`src/rtl/gpio_port_ctrl.sv`:
```
// rtl/gpio_port_ctrl.sv - 8-pin GPIO port with register control, synchronized/debounced inputs and edge interrupts
module gpio_port_ctrl #(
    parameter int SYNC_STAGES = 2,
    parameter int DB_CYCLES   = 4
) (
    input  logic       clk,
    input  logic       rst,
    input  logic       wr_en,
    input  logic       rd_en,
    input  logic [2:0] addr,
    input  logic [7:0] wdata,
    output logic [7:0] rdata,
    output logic       rdata_valid,
    output logic [7:0] pad_a,
    output logic [7:0] pad_oe,
    output logic [7:0] pad_pu,
    output logic [7:0] pad_pd,
    input  logic [7:0] pad_y,
    output logic       irq
);

    localparam int CW = (DB_CYCLES > 1) ? $clog2(DB_CYCLES) : 1;
    localparam logic [CW-1:0] CNT_LAST = CW'(DB_CYCLES - 1);

    localparam logic [2:0] A_OUT  = 3'd0;
    localparam logic [2:0] A_DIR  = 3'd1;
    localparam logic [2:0] A_PU   = 3'd2;
    localparam logic [2:0] A_PD   = 3'd3;
    localparam logic [2:0] A_IN   = 3'd4;
    localparam logic [2:0] A_EN   = 3'd5;
    localparam logic [2:0] A_TYPE = 3'd6;
    localparam logic [2:0] A_STAT = 3'd7;

    logic [7:0]    out_q, dir_q, pu_q, pd_q, en_q, type_q, stat_q, db_q;
    logic [7:0]    sync_q [SYNC_STAGES];
    logic [CW-1:0] cnt_q [8];
    logic [CW-1:0] cnt_next [8];
    logic [7:0]    sync_y, db_next, events, w1c, rd_mux;
    logic          irq_q;

    assign sync_y = sync_q[SYNC_STAGES-1];

    always_ff @(posedge clk) begin
        if (rst) begin
            for (int s = 0; s < SYNC_STAGES; s++) sync_q[s] <= '0;
        end else begin
            sync_q[0] <= pad_y;
            for (int s = 1; s < SYNC_STAGES; s++) sync_q[s] <= sync_q[s-1];
        end
    end

    // A pin's count restarts whenever the synced level agrees with db again.
    always_comb begin
        db_next = db_q;
        for (int i = 0; i < 8; i++) begin
            cnt_next[i] = '0;
            if (sync_y[i] != db_q[i]) begin
                if (cnt_q[i] == CNT_LAST) begin
                    db_next[i] = sync_y[i];
                end else begin
                    cnt_next[i] = cnt_q[i] + CW'(1);
                end
            end
        end
    end

    assign events = ((db_next & ~db_q & ~type_q) | (~db_next & db_q & type_q)) & en_q;
    assign w1c    = (wr_en && addr == A_STAT) ? wdata : 8'h00;

    always_comb begin
        rd_mux = 8'h00;
        case (addr)
            A_OUT:   rd_mux = out_q;
            A_DIR:   rd_mux = dir_q;
            A_PU:    rd_mux = pu_q;
            A_PD:    rd_mux = pd_q;
            A_IN:    rd_mux = db_q;
            A_EN:    rd_mux = en_q;
            A_TYPE:  rd_mux = type_q;
            A_STAT:  rd_mux = stat_q;
            default: rd_mux = 8'h00;
        endcase
    end

    always_ff @(posedge clk) begin
        if (rst) begin
            out_q       <= '0;
            dir_q       <= '0;
            pu_q        <= '0;
            pd_q        <= '0;
            en_q        <= '0;
            type_q      <= '0;
            stat_q      <= '0;
            db_q        <= '0;
            irq_q       <= 1'b0;
            rdata       <= '0;
            rdata_valid <= 1'b0;
            for (int i = 0; i < 8; i++) cnt_q[i] <= '0;
        end else begin
            db_q <= db_next;
            for (int i = 0; i < 8; i++) cnt_q[i] <= cnt_next[i];
            // Event set is ORed after the clear so a coincident new event survives.
            stat_q      <= (stat_q & ~w1c) | events;
            irq_q       <= |(stat_q & en_q);
            rdata_valid <= rd_en;
            if (rd_en) rdata <= rd_mux;
            if (wr_en) begin
                case (addr)
                    A_OUT:  out_q <= wdata;
                    A_DIR:  dir_q <= wdata;
                    A_PU: begin
                        pu_q <= wdata;
                        pd_q <= pd_q & ~wdata;
                    end
                    A_PD: begin
                        pd_q <= wdata;
                        pu_q <= pu_q & ~wdata;
                    end
                    A_EN:   en_q   <= wdata;
                    A_TYPE: type_q <= wdata;
                    default: ;
                endcase
            end
        end
    end

    assign pad_a  = out_q;
    assign pad_oe = dir_q;
    assign pad_pu = pu_q;
    assign pad_pd = pd_q;
    assign irq    = irq_q;

endmodule

```
`config.mk`:
```
export PLATFORM = ihp-sg13g2
export DESIGN_NAME = gpio_port_ctrl
export DESIGN_NICKNAME = d
export VERILOG_FILES = /design/src/rtl/gpio_port_ctrl.sv
export SDC_FILE = /design/constraint.sdc
export NUM_CORES = 1
export LEC_CHECK = 0
export BUFFER_PORTS_ARGS = -buffer_cell sg13g2_buf_1
export CORE_MARGIN = 20
export CORE_UTILIZATION = 53
export CTS_CLUSTER_SIZE = 4
export DETAILED_ROUTE_END_ITERATION = 12
export PLACE_DENSITY_LB_ADDON = 0.1
export SYNTH_ARGS = -nofsm -noshare
export SYNTH_HDL_FRONTEND = slang
export SYNTH_SLANG_ARGS = --single-unit
```
`constraint.sdc`:
```
create_clock -name clk -period 0.8 [get_ports clk]
set_input_delay 0.08 -clock clk [delete_from_list [all_inputs] [get_ports clk]]
set_output_delay 0.08 -clock clk [all_outputs]
set_load 0.005 [all_outputs]
```
### After elaboration in Yosys (flattened, before gate mapping)

Memory sizes are Yosys's and may differ from the RTL's.
Cells that the tools add are included.

| word-level totals | value |
|---|---|
| input port bits | 23 |
| bits in registers | 74 |
| memories | 2 |
| RAM bits | 32 |

Memory list:

| memory | depth | bits a word | read ports | clocked after memory_dff | wr ports | line | text |
|---|---|---|---|---|---|---|---|
| cnt_q | 8 | 2 | 8 | 0 | 8 | 36 | `logic [CW-1:0] cnt_q [8];` |
| sync_q | 2 | 8 | 2 | 0 | 2 | 35 | `logic [7:0] sync_q [SYNC_STAGES];` |

| operators by class | value |
|---|---|
| equal/unequal tests | 23 |
| muxes and demuxes | 49 |
| bitwise gates (word level) | 26 |
| add/subtract/negate cells | 8 |
| reduce and logical (&&, ||, !) cells | 9 |

Operators with widths:

| operator | count |
|---|---|
| $and 8x8->8 | 9 |
| $pmux 8 s8 | 1 |
| $mux 2 | 24 |
| $not 8->8 | 5 |
| $pmux 8 s2 | 2 |
| $mux 8 | 3 |
| $mux 1 | 19 |
| $add 2x1->2 const B | 8 |
| $eq 2x2->1 const B | 8 |
| $or 8x8->8 | 2 |
| $eq 3x3->1 const B | 4 |
| $or 1x1->1 | 10 |
| $reduce_and 2->1 | 5 |
| $ne 1x1->1 | 8 |
| $reduce_or 8->1 | 1 |
| $eq 3x2->1 const B | 2 |
| $eq 3x1->1 const B | 1 |
| $logic_not 3->1 | 1 |
| $reduce_bool 2->1 | 1 |
| $logic_and 1x1->1 | 1 |

### Logic depth before layout (Yosys ltp)

Gate-level depths: netlist of the first run.

| depth | value |
|---|---|
| depth in word-level cells | 9 |
| depth in mapped cells | 7 |
| mapped depth without buffers | 4 |

### Least setup slack after synthesis of the first run

Ideal clock, no wire load.

| timing path | value |
|---|---|
| path kind | input-to-reg |
| start | in addr[2] |
| end | reg type_q[1] |
| path slack | -13 ps |
| data arrival time | 696 ps |
| stages | 6 |
| data required time | 683 ps |
| library setup time | 117 ps |
| cell sequence | buf_16 > nor2b_2 > and3_1 > buf_8 > mux2_1 > and2_1 |

| between the ends | value |
|---|---|
| word-level cells in the longest chain between the ends | 2 |

RTL lines:

| element | line | text |
|---|---|---|
| start: declaration | 10 | `input logic [2:0] addr,` |
| $eq 3x3->1 | 108 | `case (addr)` |
| $reduce_and 2->1 (no line) | n/a |  |
| end signal: assignment | 120 | `A_TYPE: type_q <= wdata;` |
| end: declaration | 34 | `logic [7:0] out_q, dir_q, pu_q, pd_q, en_q, type_q, stat_q, db_q;` |

No other way between the ends.
A chain may end at the register's enable or synchronous reset.

### Worst setup path in the final report of the first run

| timing path | value |
|---|---|
| start | reg en_q[4] |
| end | reg rdata[4] |

| between the ends | value |
|---|---|
| word-level cells in the longest chain between the ends | 1 |

RTL lines:

| element | line | text |
|---|---|---|
| start: declaration | 34 |  |
| start signal: assignment | 119 | `A_EN: en_q <= wdata;` |
| $pmux 8 s8 | 72 | `case (addr)` |
| end signal: assignment | 106 | `if (rd_en) rdata <= rd_mux;` |
| end: declaration | 12 | `output logic [7:0] rdata,` |

No other way between the ends.

==> results of run 1 <==
## power breakdown
| group | switching (mW) | internal (mW) |
|---|---|---|
| registers | 0.0627 | 7.31 |
| clock network | 1.29 | 1.53 |
| logic | 0.373 | 0.320 |
## synth_stat cells (11+ instances only)
master and n:
a21oi_1 55, mux2_1 33, nor3_1 18, nand3_1 11, and2_1 22, nor2_1 14
inv_1 11, buf_4 15, o21ai_1 36, a22oi_1 17, nand2_1 63, nor2b_1 23
xnor2_1 16, nand3b_1 16, buf_1 11, dfrbpq_1 106
## worst max-delay path, delay by kind of cell, from the launching register on
family / cells / cell delay, ns
mux: 1 / 0.15
flops: 1 / 0.21
compound gates: 3 / 0.33
## how the worst max path moves through the flow
stage                      endpoint  slack [ns]    startpoint
after floorplan           type_q[1]       -0.01       addr[2]
after global placement     rdata[6]       -0.22       addr[1]
after detailed placement   rdata[6]       -0.25       addr[2]
after CTS                 stat_q[7]      -0.009       db_q[7]
after global routing      stat_q[0]       -0.07  sync_q[0][8]
final                      rdata[4]       0.002       en_q[4]
## layout make-up
| type | count | area share, % |
|---|---|---|
| clock inverter | 6 | 0.272 |
| inverter | 12 | 0.559 |
| timing repair buffer | 171 | 13.6 |
| clock buffer | 17 | 3.26 |
| tie | 106 | 6.40 |
| sequential | 106 | 43.5 |
| multi-input combinational | 377 | 32.5 |
## per-layer routing
layer / up-vias / track usage [%] / part of all wire [%]
Metal5: - / 0 / 0.081
Metal2: 1980 / 23.6 / 55
Metal4: 3 / 0.103 / 4.3
Metal3: 119 / 12.8 / 41
Metal1: 2351 / - / -
## cell families (layout without fill, tap and decap cells)
kind of cell / Yosys count / in the layout / synth area share [%]
AOI/OAI and AO/OA: 126 / 126 / 12.9
xor gates and xnor gates: 16 / 16 / 2.38
buffers and inverters: 53 / 206 / 6.56
DFF: 106 / 106 / 53.3
muxes: 33 / 33 / 6.15
other: 1 / 106 / 0.0745
and+or+nand+nor: 202 / 202 / 18.7
## state kept, by name, indices dropped and copies added, names as in the netlist
signal and flops:
rdata_valid 1, db_q 8, sync_q 16, pad_pu 8, type_q 8, stat_q 8
pad_a 8, pad_oe 8, pad_pd 8, irq 1, rdata 8, cnt_q 16
en_q 8
## stage by stage
stage | hold slack [ns] | power, mW | std cells
final | 0.0193 | 10.9 | 795
after global routing | 0.00358 | 11.2 | 795
after CTS | 0.00812 | 10.9 | 789
after detailed placement | 0.229 | 8.08 | 753
after global placement | 0.228 | 8.06 | 753
after floorplan | 0.170 | 7.86 | 642
## timing repair
| item | CTS | global route |
|---|---|---|
| setup buffers | 0 | 6 |
| endpoints found under the hold margin | 20 | 0 |
| hold buffers | 13 | 0 |
| setup endpoints to repair | 2 | 15 |
| gates resized for setup | 2 | 15 |
| pin swaps | 1 | 11 |
==> metrics.cfg, run 1 <==
[status]
status = finished, violations left
violations = fanout limit

[synthesis]
synth_top_area_share_pct = 53.3
ys_warn_count = 1
synth_area_per_cell_um2 = 18.1
yosysSeqAreaShare_pct = 53.3
synthCells = 537
mappedNetlistArea_um2 = 9740
yosys_most_used_dff = dfrbpq_1
yosysTopAreaCell = dfrbpq_1
synthDistinctLibCells = 30
yosys_register_bits = 106
synthTopCellsByArea = dfrbpq_1 53%, mux2_1 6.1%, a21oi_1 5.1%

[final_layout]
antenna_cells = 0
layout_commonest_cell = buf_1
syn2layout_area_growth_pct = 23.4
drive_gt1_share_pct = 10.4
fillers = 890
final_cell_mix = 119 x buf_1, 106 x tiehi, 89 x dfrbpq_1
design_area_um2 = 12000
regArea_um2 = 5220
finish.utilization_pct = 67.1
fin_nets = 814
multi_input_area_um2 = 3900

[worst_setup_path]
critPathMaxFanout = 3
arrival_ns = 1.02
r2r_cells = 4
cp_cell_sequence = mux2_1 -> a221oi_1 -> a21o_1 -> a21oi_1
path_class = reg2reg
cp.required_ns = 1.02
r2r_end = rdata[4]
endpoint_kind = flop
reg2reg_from = en_q[4]
start_kind = flop
cp_slowest_cell = dfrbpq_1
cpPeakStageDelay_ns = 0.21
regToRegSetupSlack_ns = 0.002

[worst_hold_path]
hold_path_class = in2reg
min-delay-start = wdata[4]
min_path_cells = 3
min_to = pad_pd[4]

[timing]
timing.fmax_ghz = 1.25
maxSlewHeadroom_pct = 92.2
setup_tns_ns = 0
drv_slew = 0
rsz0062_at_grt = true
timing.final.crit_share_pct = 99.8
setup_viol = 0
worst_slew_pin_slew_ns = 0.197
skew_ns = 0.00362
setup_slack_ns = 0.00162
hold_viol = 0
min_period_ns = 0.798
drv_fanout = 1

[die]
dieArea_um2 = 30800
die_w_um = 176
initial_core_util_pct = 54.4
io-pin-count = 65
coreArea_um2 = 17900
taps = 0
row_count = 35
die_h_um = 176

[global_route]
grt_max_degree = 17
grt_usage_pct = 8.80
grt_pass1_wl_um = 30700
gr-total-overflow = 0
antenna_found_initial = 0
grt_pass1_vias = 4544

[cts]
cts.sinks = 106
cts_tree = done
clk_path_buf_depth = 2
cts_root_buf = buf_4
clk_latency_ns = 0.34
cts_buffers = 17
ctsHtreeMaxLevel = 4
clkTransAtPathRegs_ns = 0.04

[placement]
postPlaceCellArea_um2 = 11300
place_congestion = 0.498
io_buffers = 64
pre_cts_slack_ns = -0.246
hpwl_um = 15600

[routing]
routed-wl-metal3_um = 8030
metal4_length_um = 846
wl_um = 19800
firstDrtPassIters = 4
first_iter_violations = 231
viasPerCell = 5.60
wl_metal2_um = 10900
wl_per_cell_um = 24.9
antenna_left = 0
route.detailed.drc = 0
via_count = 4453

[run]
cap_violations = 0

[power]
p_per_area_nw_per_um2 = 906
ir_drop_v = 0.0119
total_leakage_power_nw = 431

(Power assumes the default switching activity.)
==> run 2, diff against run 1 <==
--- a/config.mk
+++ b/config.mk
@@ -10,7 +10,7 @@
 export CORE_UTILIZATION = 53
 export CTS_CLUSTER_SIZE = 4
 export DETAILED_ROUTE_END_ITERATION = 12
-export PLACE_DENSITY_LB_ADDON = 0.1
+export PLACE_DENSITY = 0.79
 export SYNTH_ARGS = -nofsm -noshare
 export SYNTH_HDL_FRONTEND = slang
 export SYNTH_SLANG_ARGS = --single-unit
==> constraint.sdc (replaced) <==
create_clock -name clk -period 0.8 [get_ports clk]
set_input_delay 0.12 -clock clk [delete_from_list [all_inputs] [get_ports clk]]
set_output_delay 0.12 -clock clk [all_outputs]
set_load 0.005 [all_outputs]
==> run 2 against run 1 <==
The run ends with fanout limit, setup timing unresolved; clock skew about the same; hold slack worse by 0.0012 ns; cell area up 0.71%; non-clock buffer count down 1; routed wire length about the same; die area unchanged; utilization up 0.48 points; fmax down 2.9%; clock-buffer cell count unchanged; sequential cell count unchanged; critical endpoint is now rdata[6]; largest cell class unchanged.
==> metrics.cfg, run 2 (synthesis results as in run 1) <==
[status]
status = finished, violations left  ; unchanged
violations = fanout limit, setup timing  ; was fanout limit

[cts]
ctsHtreeMaxLevel = 4  ; unchanged
cts_root_buf = buf_4  ; unchanged
clkTransAtPathRegs_ns = 0.04  ; about the same
cts.sinks = 106  ; unchanged
cts_tree = done  ; unchanged
cts_buffers = 17  ; unchanged
clk_latency_ns = 0.34  ; about the same
clk_path_buf_depth = 2  ; unchanged

[timing]
timing.final.crit_share_pct = 103  ; was 99.8%
setup_slack_ns = -0.0220  ; was 0.00162 ns
skew_ns = 0.00360  ; was 0.00362 ns
min_period_ns = 0.822  ; was 0.798 ns
drv_fanout = 1  ; unchanged
hold_viol = 0  ; unchanged
rsz0062_at_grt = true  ; unchanged
setup_tns_ns = -0.0306  ; was 0 ns
timing.fmax_ghz = 1.22  ; was 1.25 GHz
maxSlewHeadroom_pct = 89.9  ; was 92.2%
drv_slew = 0  ; unchanged
worst_slew_pin_slew_ns = 0.253  ; was 0.197 ns
setup_viol = 3  ; was 0

[routing]
wl_um = 19800  ; about the same
viasPerCell = 5.83  ; was 5.60
wl_metal2_um = 11000  ; was 10,900 um
antenna_left = 0  ; unchanged
via_count = 4631  ; was 4,453
wl_per_cell_um = 24.9  ; about the same
route.detailed.drc = 0  ; unchanged
routed-wl-metal3_um = 7700  ; was 8030 um
firstDrtPassIters = 4  ; unchanged
first_iter_violations = 335  ; was 231
metal4_length_um = 1090  ; was 846 um

[worst_setup_path]
setup.worst_path.start = pad_pu[6]  ; was en_q[4]
critPathMaxFanout = 2  ; was 3
r2r_cells = 5  ; was 4
cp_cell_sequence = buf_1 -> mux2_1 -> a221oi_1 -> a21o_1 -> a21oi_2  ; was mux2_1 -> a221oi_1 -> a21o_1 -> a21oi_1
endpoint_kind = flop  ; unchanged
arrival_ns = 1.04  ; was 1.02 ns
path_class = reg2reg  ; unchanged
reg2reg_from = pad_pu[6]  ; was en_q[4]
cp.required_ns = 1.02  ; about the same
start_kind = flop  ; unchanged
regToRegSetupSlack_ns = -0.02  ; was 0.002 ns
cp_slowest_cell = dfrbpq_1  ; unchanged
r2r_end = rdata[6]  ; was rdata[4]
cpPeakStageDelay_ns = 0.18  ; was 0.21 ns

[placement]
postPlaceCellArea_um2 = 11300  ; about the same
place_congestion = 0.504  ; was 0.498
io_buffers = 64  ; unchanged
pre_cts_slack_ns = -0.329  ; was -0.246 ns
hpwl_um = 15500  ; was 15,600 um

[power]
total_leakage_power_nw = 436  ; was 431 nW
p_per_area_nw_per_um2 = 903  ; was 906 nW/um2
ir_drop_v = 0.0102  ; was 0.0119 V

[final_layout]
reg.largest.list = cnt_q (16), sync_q (16)  ; unchanged
fin_nets = 813  ; was 814
final_cell_mix = 112 x buf_1, 106 x tiehi, 68 x dfrbpq_1  ; was 119 x buf_1, 106 x tiehi, 89 x dfrbpq_1
design_area_um2 = 12100  ; was 12,000 um2
layout_commonest_cell = buf_1  ; unchanged
antenna_cells = 0  ; unchanged
fillers = 846  ; was 890
drive_gt1_share_pct = 14.4  ; was 10.4%
syn2layout_area_growth_pct = 24.3  ; was 23.4%

[global_route]
gr-total-overflow = 0  ; unchanged
grt_max_degree = 17  ; unchanged
grt_pass1_vias = 4522  ; was 4,544
grt_pass1_wl_um = 30500  ; was 30,700 um
grt_usage_pct = 8.66  ; was 8.80%
antenna_found_initial = 0  ; unchanged

[die]
dieArea_um2 = 30800  ; unchanged
io-pin-count = 65  ; unchanged
coreArea_um2 = 17900  ; unchanged
row_count = 35  ; unchanged
die_h_um = 176  ; unchanged
initial_core_util_pct = 54.4  ; unchanged
taps = 0  ; unchanged
die_w_um = 176  ; unchanged

[worst_hold_path]
min-delay-start = wdata[1]  ; was wdata[4]
min_path_cells = 3  ; unchanged
min_to = pad_oe[1]  ; was pad_pd[4]
hold_path_class = in2reg  ; unchanged

[run]
cap_violations = 0  ; unchanged

[run 2: cell count changes in the layout (fill, tap and decap cells not counted)]
cell,previous run,this run
a21oi_1,55,53
a21oi_2,0,2
buf_1,119,112
buf_2,22,28
buf_4,6,4
buf_8,28,32
dfrbpq_1,89,68
dfrbpq_2,17,38
dlygate4sd3_1,13,11
[run 2: routing by layer]
| layer | part of all wire [%] | vias to the layer above | track usage (%) |
|---|---|---|---|
| Metal4 | 5.5 | 5 | 0.147 |
| Metal1 | - | 2355 | - |
| Metal3 | 39 | 191 | 12.0 |
| Metal5 | 0.18 | - | 0 |
| Metal2 | 55 | 2080 | 24.0 |
[run 2: worst max path at each step]
stage                      to  slack (ns)
finish               rdata[6]       -0.02
global placement     rdata[3]       -0.23
CTS                 pad_pu[6]       -0.02
detailed placement  pad_pu[1]       -0.33
floorplan           type_q[1]       -0.05
global route        pad_pu[6]       -0.07
[run 2: worst max-delay path: cells and delay by family (launching register included)]
kind,cells,cell delay (ns)
AOI/OAI and AO/OA,3,0.35
buffers and inverters,1,0.07
DFF,1,0.18
muxes,1,0.11
[run 2: layout make-up]
type	instances	area [um2]	area share, %
Timing Repair Buffer	170	1670	13.8
Sequential cell	106	5260	43.5
Clock buffer	17	392	3.24
Inverter	12	67.1	0.555
Multi-Input combinational cell	377	3910	32.3
Tie cell	106	769	6.36
Clock inverter	6	32.7	0.270
[run 2: timing repair]
item | 4_1_cts | 5_1_grt
endpoints found under the setup margin | 6 | 45
pin swaps | 0 | 4
hold buffers | 11 | 0
setup buffers | 2 | 4
gates resized for setup | 7 | 45
endpoints found under the hold margin | 13 | 0
cloned | 0 | 0
[run 2: power by group]
group	total [mW]	switching, mW	internal [mW]
clock	2.82	1.29	1.53
sequential	7.38	0.0616	7.32
combinational	0.725	0.389	0.336
[run 2: stage by stage]
step,std cells,util (%),hold slack [ns],power [mW]
6_report,794,67.6,0.0181,10.9
4_1_cts,790,66.8,0.00727,10.9
3_5_place_dp,755,63.4,0.256,8.10
2_1_floorplan,642,-,0.210,7.87
3_3_place_gp,755,63.4,0.250,8.08
5_1_grt,794,67.6,0.00597,11.2
==> run 3, diff against run 2 <==
--- a/config.mk
+++ b/config.mk
@@ -5,12 +5,13 @@
 export SDC_FILE = /design/constraint.sdc
 export NUM_CORES = 1
 export LEC_CHECK = 0
+export ABC_AREA = 1
 export BUFFER_PORTS_ARGS = -buffer_cell sg13g2_buf_1
 export CORE_MARGIN = 20
-export CORE_UTILIZATION = 53
+export CORE_UTILIZATION = 52
 export CTS_CLUSTER_SIZE = 4
 export DETAILED_ROUTE_END_ITERATION = 12
-export PLACE_DENSITY = 0.79
+export PLACE_DENSITY = 0.78
 export SYNTH_ARGS = -nofsm -noshare
 export SYNTH_HDL_FRONTEND = slang
 export SYNTH_SLANG_ARGS = --single-unit
==> run 3 against run 2 <==
The flow finishes with violations (fanout limit); utilization up 0.45 points; first-iteration DRC count up 12%; power up 0.49%; critical path type unchanged; highest routed layer unchanged.
==> metrics.cfg, run 3 <==
[routing]
first_iter_violations = 376  ; was 335
via_count = 5022  ; was 4,631
firstDrtPassIters = 4  ; unchanged
wl_um = 21200  ; was 19,800 um
viasPerCell = 5.64  ; was 5.83
route.detailed.drc = 0  ; unchanged
antenna_left = 0  ; unchanged
wl_per_cell_um = 23.8  ; was 24.9 um

[synthesis]
ys_warn_count = 1  ; unchanged
yosysSeqAreaShare_pct = 54.2  ; was 53.3%
synth_area_per_cell_um2 = 15.4  ; was 18.1 um2
synthMostInstantiatedCell = dfrbpq_1  ; unchanged
mappedNetlistArea_um2 = 9570  ; was 9740 um2
synthTopCellsByCount = 106 x dfrbpq_1, 79 x o21ai_1, 75 x a21oi_1  ; was 106 x dfrbpq_1, 63 x nand2_1, 55 x a21oi_1
yosys_register_bits = 106  ; unchanged
synthCells = 621  ; was 537
synthTopCellsByArea = dfrbpq_1 54%, o21ai_1 7.5%, a21oi_1 7.1%  ; was dfrbpq_1 53%, mux2_1 6.1%, a21oi_1 5.1%
synthDistinctLibCells = 25  ; was 30
yosysTopAreaCell = dfrbpq_1  ; unchanged
synth_top_area_share_pct = 54.2  ; was 53.3%
yosys_most_used_dff = dfrbpq_1  ; unchanged

[worst_setup_path]
endpoint_kind = flop  ; unchanged
cp.required_ns = 1.01  ; was 1.02 ns
cp_slowest_cell = dfrbpq_2  ; was dfrbpq_1
critPathMaxFanout = 2  ; unchanged
cp_top_family = flip-flops  ; was compound AO/OA/AOI/OAI gates
critPathMostFrequentCell = buf_1
cp_cell_sequence = buf_1 -> buf_1 -> nor2b_1 -> nor3_1 -> a21oi_1  ; was buf_1 -> mux2_1 -> a221oi_1 -> a21o_1 -> a21oi_2
start_kind = flop  ; unchanged
path_class = reg2reg  ; unchanged
arrival_ns = 0.99  ; was 1.04 ns
setup.worst_path.start = pad_pd[4]  ; was pad_pu[6]
cpPeakStageDelay_ns = 0.20  ; was 0.18 ns
reg2reg_from = pad_pd[4]  ; was pad_pu[6]
crit_buf_inv = 2  ; was 1

[cts]
cts.sinks = 106  ; unchanged
clk_latency_ns = 0.34  ; about the same
clkTransAtPathRegs_ns = 0.04  ; about the same
cts_root_buf = buf_4  ; unchanged
cts_tree = done  ; unchanged
clk_path_buf_depth = 2  ; unchanged
ctsHtreeMaxLevel = 4  ; unchanged
cts_buffers = 17  ; unchanged

[final_layout]
final_cell_mix = 117 x buf_1, 106 x tiehi, 79 x o21ai_1  ; was 112 x buf_1, 106 x tiehi, 68 x dfrbpq_1
fin_nets = 909  ; was 813
design_area_um2 = 12200  ; was 12,100 um2
drive_gt1_share_pct = 13.6  ; was 14.4%
finish.utilization_pct = 68.0  ; was 67.6%
layout_commonest_cell = buf_1  ; unchanged
syn2layout_area_growth_pct = 27.3  ; was 24.3%
antenna_cells = 0  ; unchanged
reg.largest.list = cnt_q (16), sync_q (16)  ; unchanged
fillers = 898  ; was 846

[timing]
rsz0062_at_grt = true  ; unchanged
hold_viol = 0  ; unchanged
timing.final.crit_share_pct = 97.7  ; was 103%
timing.fmax_ghz = 1.28  ; was 1.22 GHz
maxSlewHeadroom_pct = 90.5  ; was 89.9%
worst_slew_pin_slew_ns = 0.239  ; was 0.253 ns
drv_fanout = 1  ; unchanged
drv_slew = 0  ; unchanged
skew_ns = 0.00458  ; was 0.00360 ns
setup_viol = 0  ; was 3
min_period_ns = 0.782  ; was 0.822 ns

[die]
io-pin-count = 65  ; unchanged
dieArea_um2 = 30900  ; was 30,800 um2
row_count = 35  ; unchanged
coreArea_um2 = 17900  ; unchanged
taps = 0  ; unchanged
die_h_um = 176  ; about the same
initial_core_util_pct = 53.5  ; was 54.4%
die_w_um = 176  ; about the same

[power]
p_per_area_nw_per_um2 = 901  ; was 903 nW/um2
total_leakage_power_nw = 421  ; was 436 nW
ir_drop_v = 0.0161  ; was 0.0102 V

[global_route]
grt_pass1_wl_um = 32300  ; was 30,500 um
gr-total-overflow = 0  ; unchanged
antenna_found_initial = 0  ; unchanged
grt_max_degree = 17  ; unchanged
grt_pass1_vias = 4884  ; was 4,522
grt_usage_pct = 9.10  ; was 8.66%

[worst_hold_path]
hold_path_class = in2reg  ; unchanged
min-delay-start = rst  ; was wdata[1]

[status]
status = finished, violations left  ; unchanged
violations = fanout limit  ; was fanout limit, setup timing

[placement]
place_congestion = 0.493  ; was 0.504
postPlaceCellArea_um2 = 11400  ; was 11,300 um2
hpwl_um = 16600  ; was 15,500 um
io_buffers = 64  ; unchanged

[run]
cap_violations = 0  ; unchanged

-- run 3: cells by family (layout without fill, tap and decap cells) --
group / count (synthesis) / in the layout / share of synthesized area [%]
AOI/OAI and AO/OA: 163 / 163 / 15.8
xor gates and xnor gates: 8 / 8 / 1.21
buffers and inverters: 110 / 274 / 8.51
DFF: 106 / 106 / 54.2
other: 1 / 106 / 0.0758
and+or+nand+nor: 233 / 233 / 20.1
-- run 3: worst paths after layout --
kind / endpoint / slack [ns] / depth (start not counted)
worst max-delay path: rdata[4] / 0.02 / 5
worst min register to register: sync_q[0][14] / 0.26 / 1
worst max register to register: rdata[4] / 0.02 / 5
worst min-delay path: db_q[6] / 0.08 / 4
-- run 3: per-stage QoR --
stage / hold slack (ns) / setup WS, ns / total power, mW / TNS (ns) / std cells
2_1_floorplan: 0.210 / -0.0334 / 7.86 / -0.184 / 726
3_3_place_gp: 0.249 / -0.210 / 8.12 / -9.83 / 845
3_5_place_dp: 0.250 / -0.264 / 8.15 / -11.73 / 845
4_1_cts: 0.0706 / 0.000985 / 11.0 / 0 / 876
5_1_grt: 0.0720 / -0.0249 / 11.3 / -0.0811 / 890
6_report: 0.0792 / 0.0183 / 11.0 / 0 / 890
-- run 3: power by group --
group | internal [mW] | total, mW | switching [mW]
Clock | 1.53 | 2.82 | 1.29
Combinational | 0.308 | 0.747 | 0.439
Sequential | 7.34 | 7.41 | 0.0647
-- run 3: layer usage --
metal,vias up,wire length (um),global-route usage [%]
Metal2,2261,11700,25.0
Metal4,2,1360,0.236
Metal3,220,8080,12.7
Metal1,2539,-,-
Metal5,-,1,0
-- run 3: what timing repair did --
item | in CTS | in global routing
hold buffers | 8 | 0
pin swaps | 0 | 7
endpoints found under the hold margin | 8 | 0
resized for setup | 8 | 45
setup endpoints to repair | 8 | 33
setup buffers | 0 | 14
-- run 3: final cells by class --
cell class | instances | area, um2 | share of cell area [%]
multi-input cells | 404 | 3580 | 29.4
clock inverters | 6 | 32.7 | 0.268
tie cells | 106 | 769 | 6.31
flip-flops and latches | 106 | 5250 | 43.1
repair buffers | 178 | 1740 | 14.3
clock buffers | 17 | 392 | 3.22
inverters | 73 | 417 | 3.43
-- run 3: tightest hold or removal path, delay by kind of cell --
| family | cells | cell delay, ns |
|---|---|---|
| buffers and inverters | 2 | 0.17 |
| AO/OA/AOI/OAI | 2 | 0.09 |
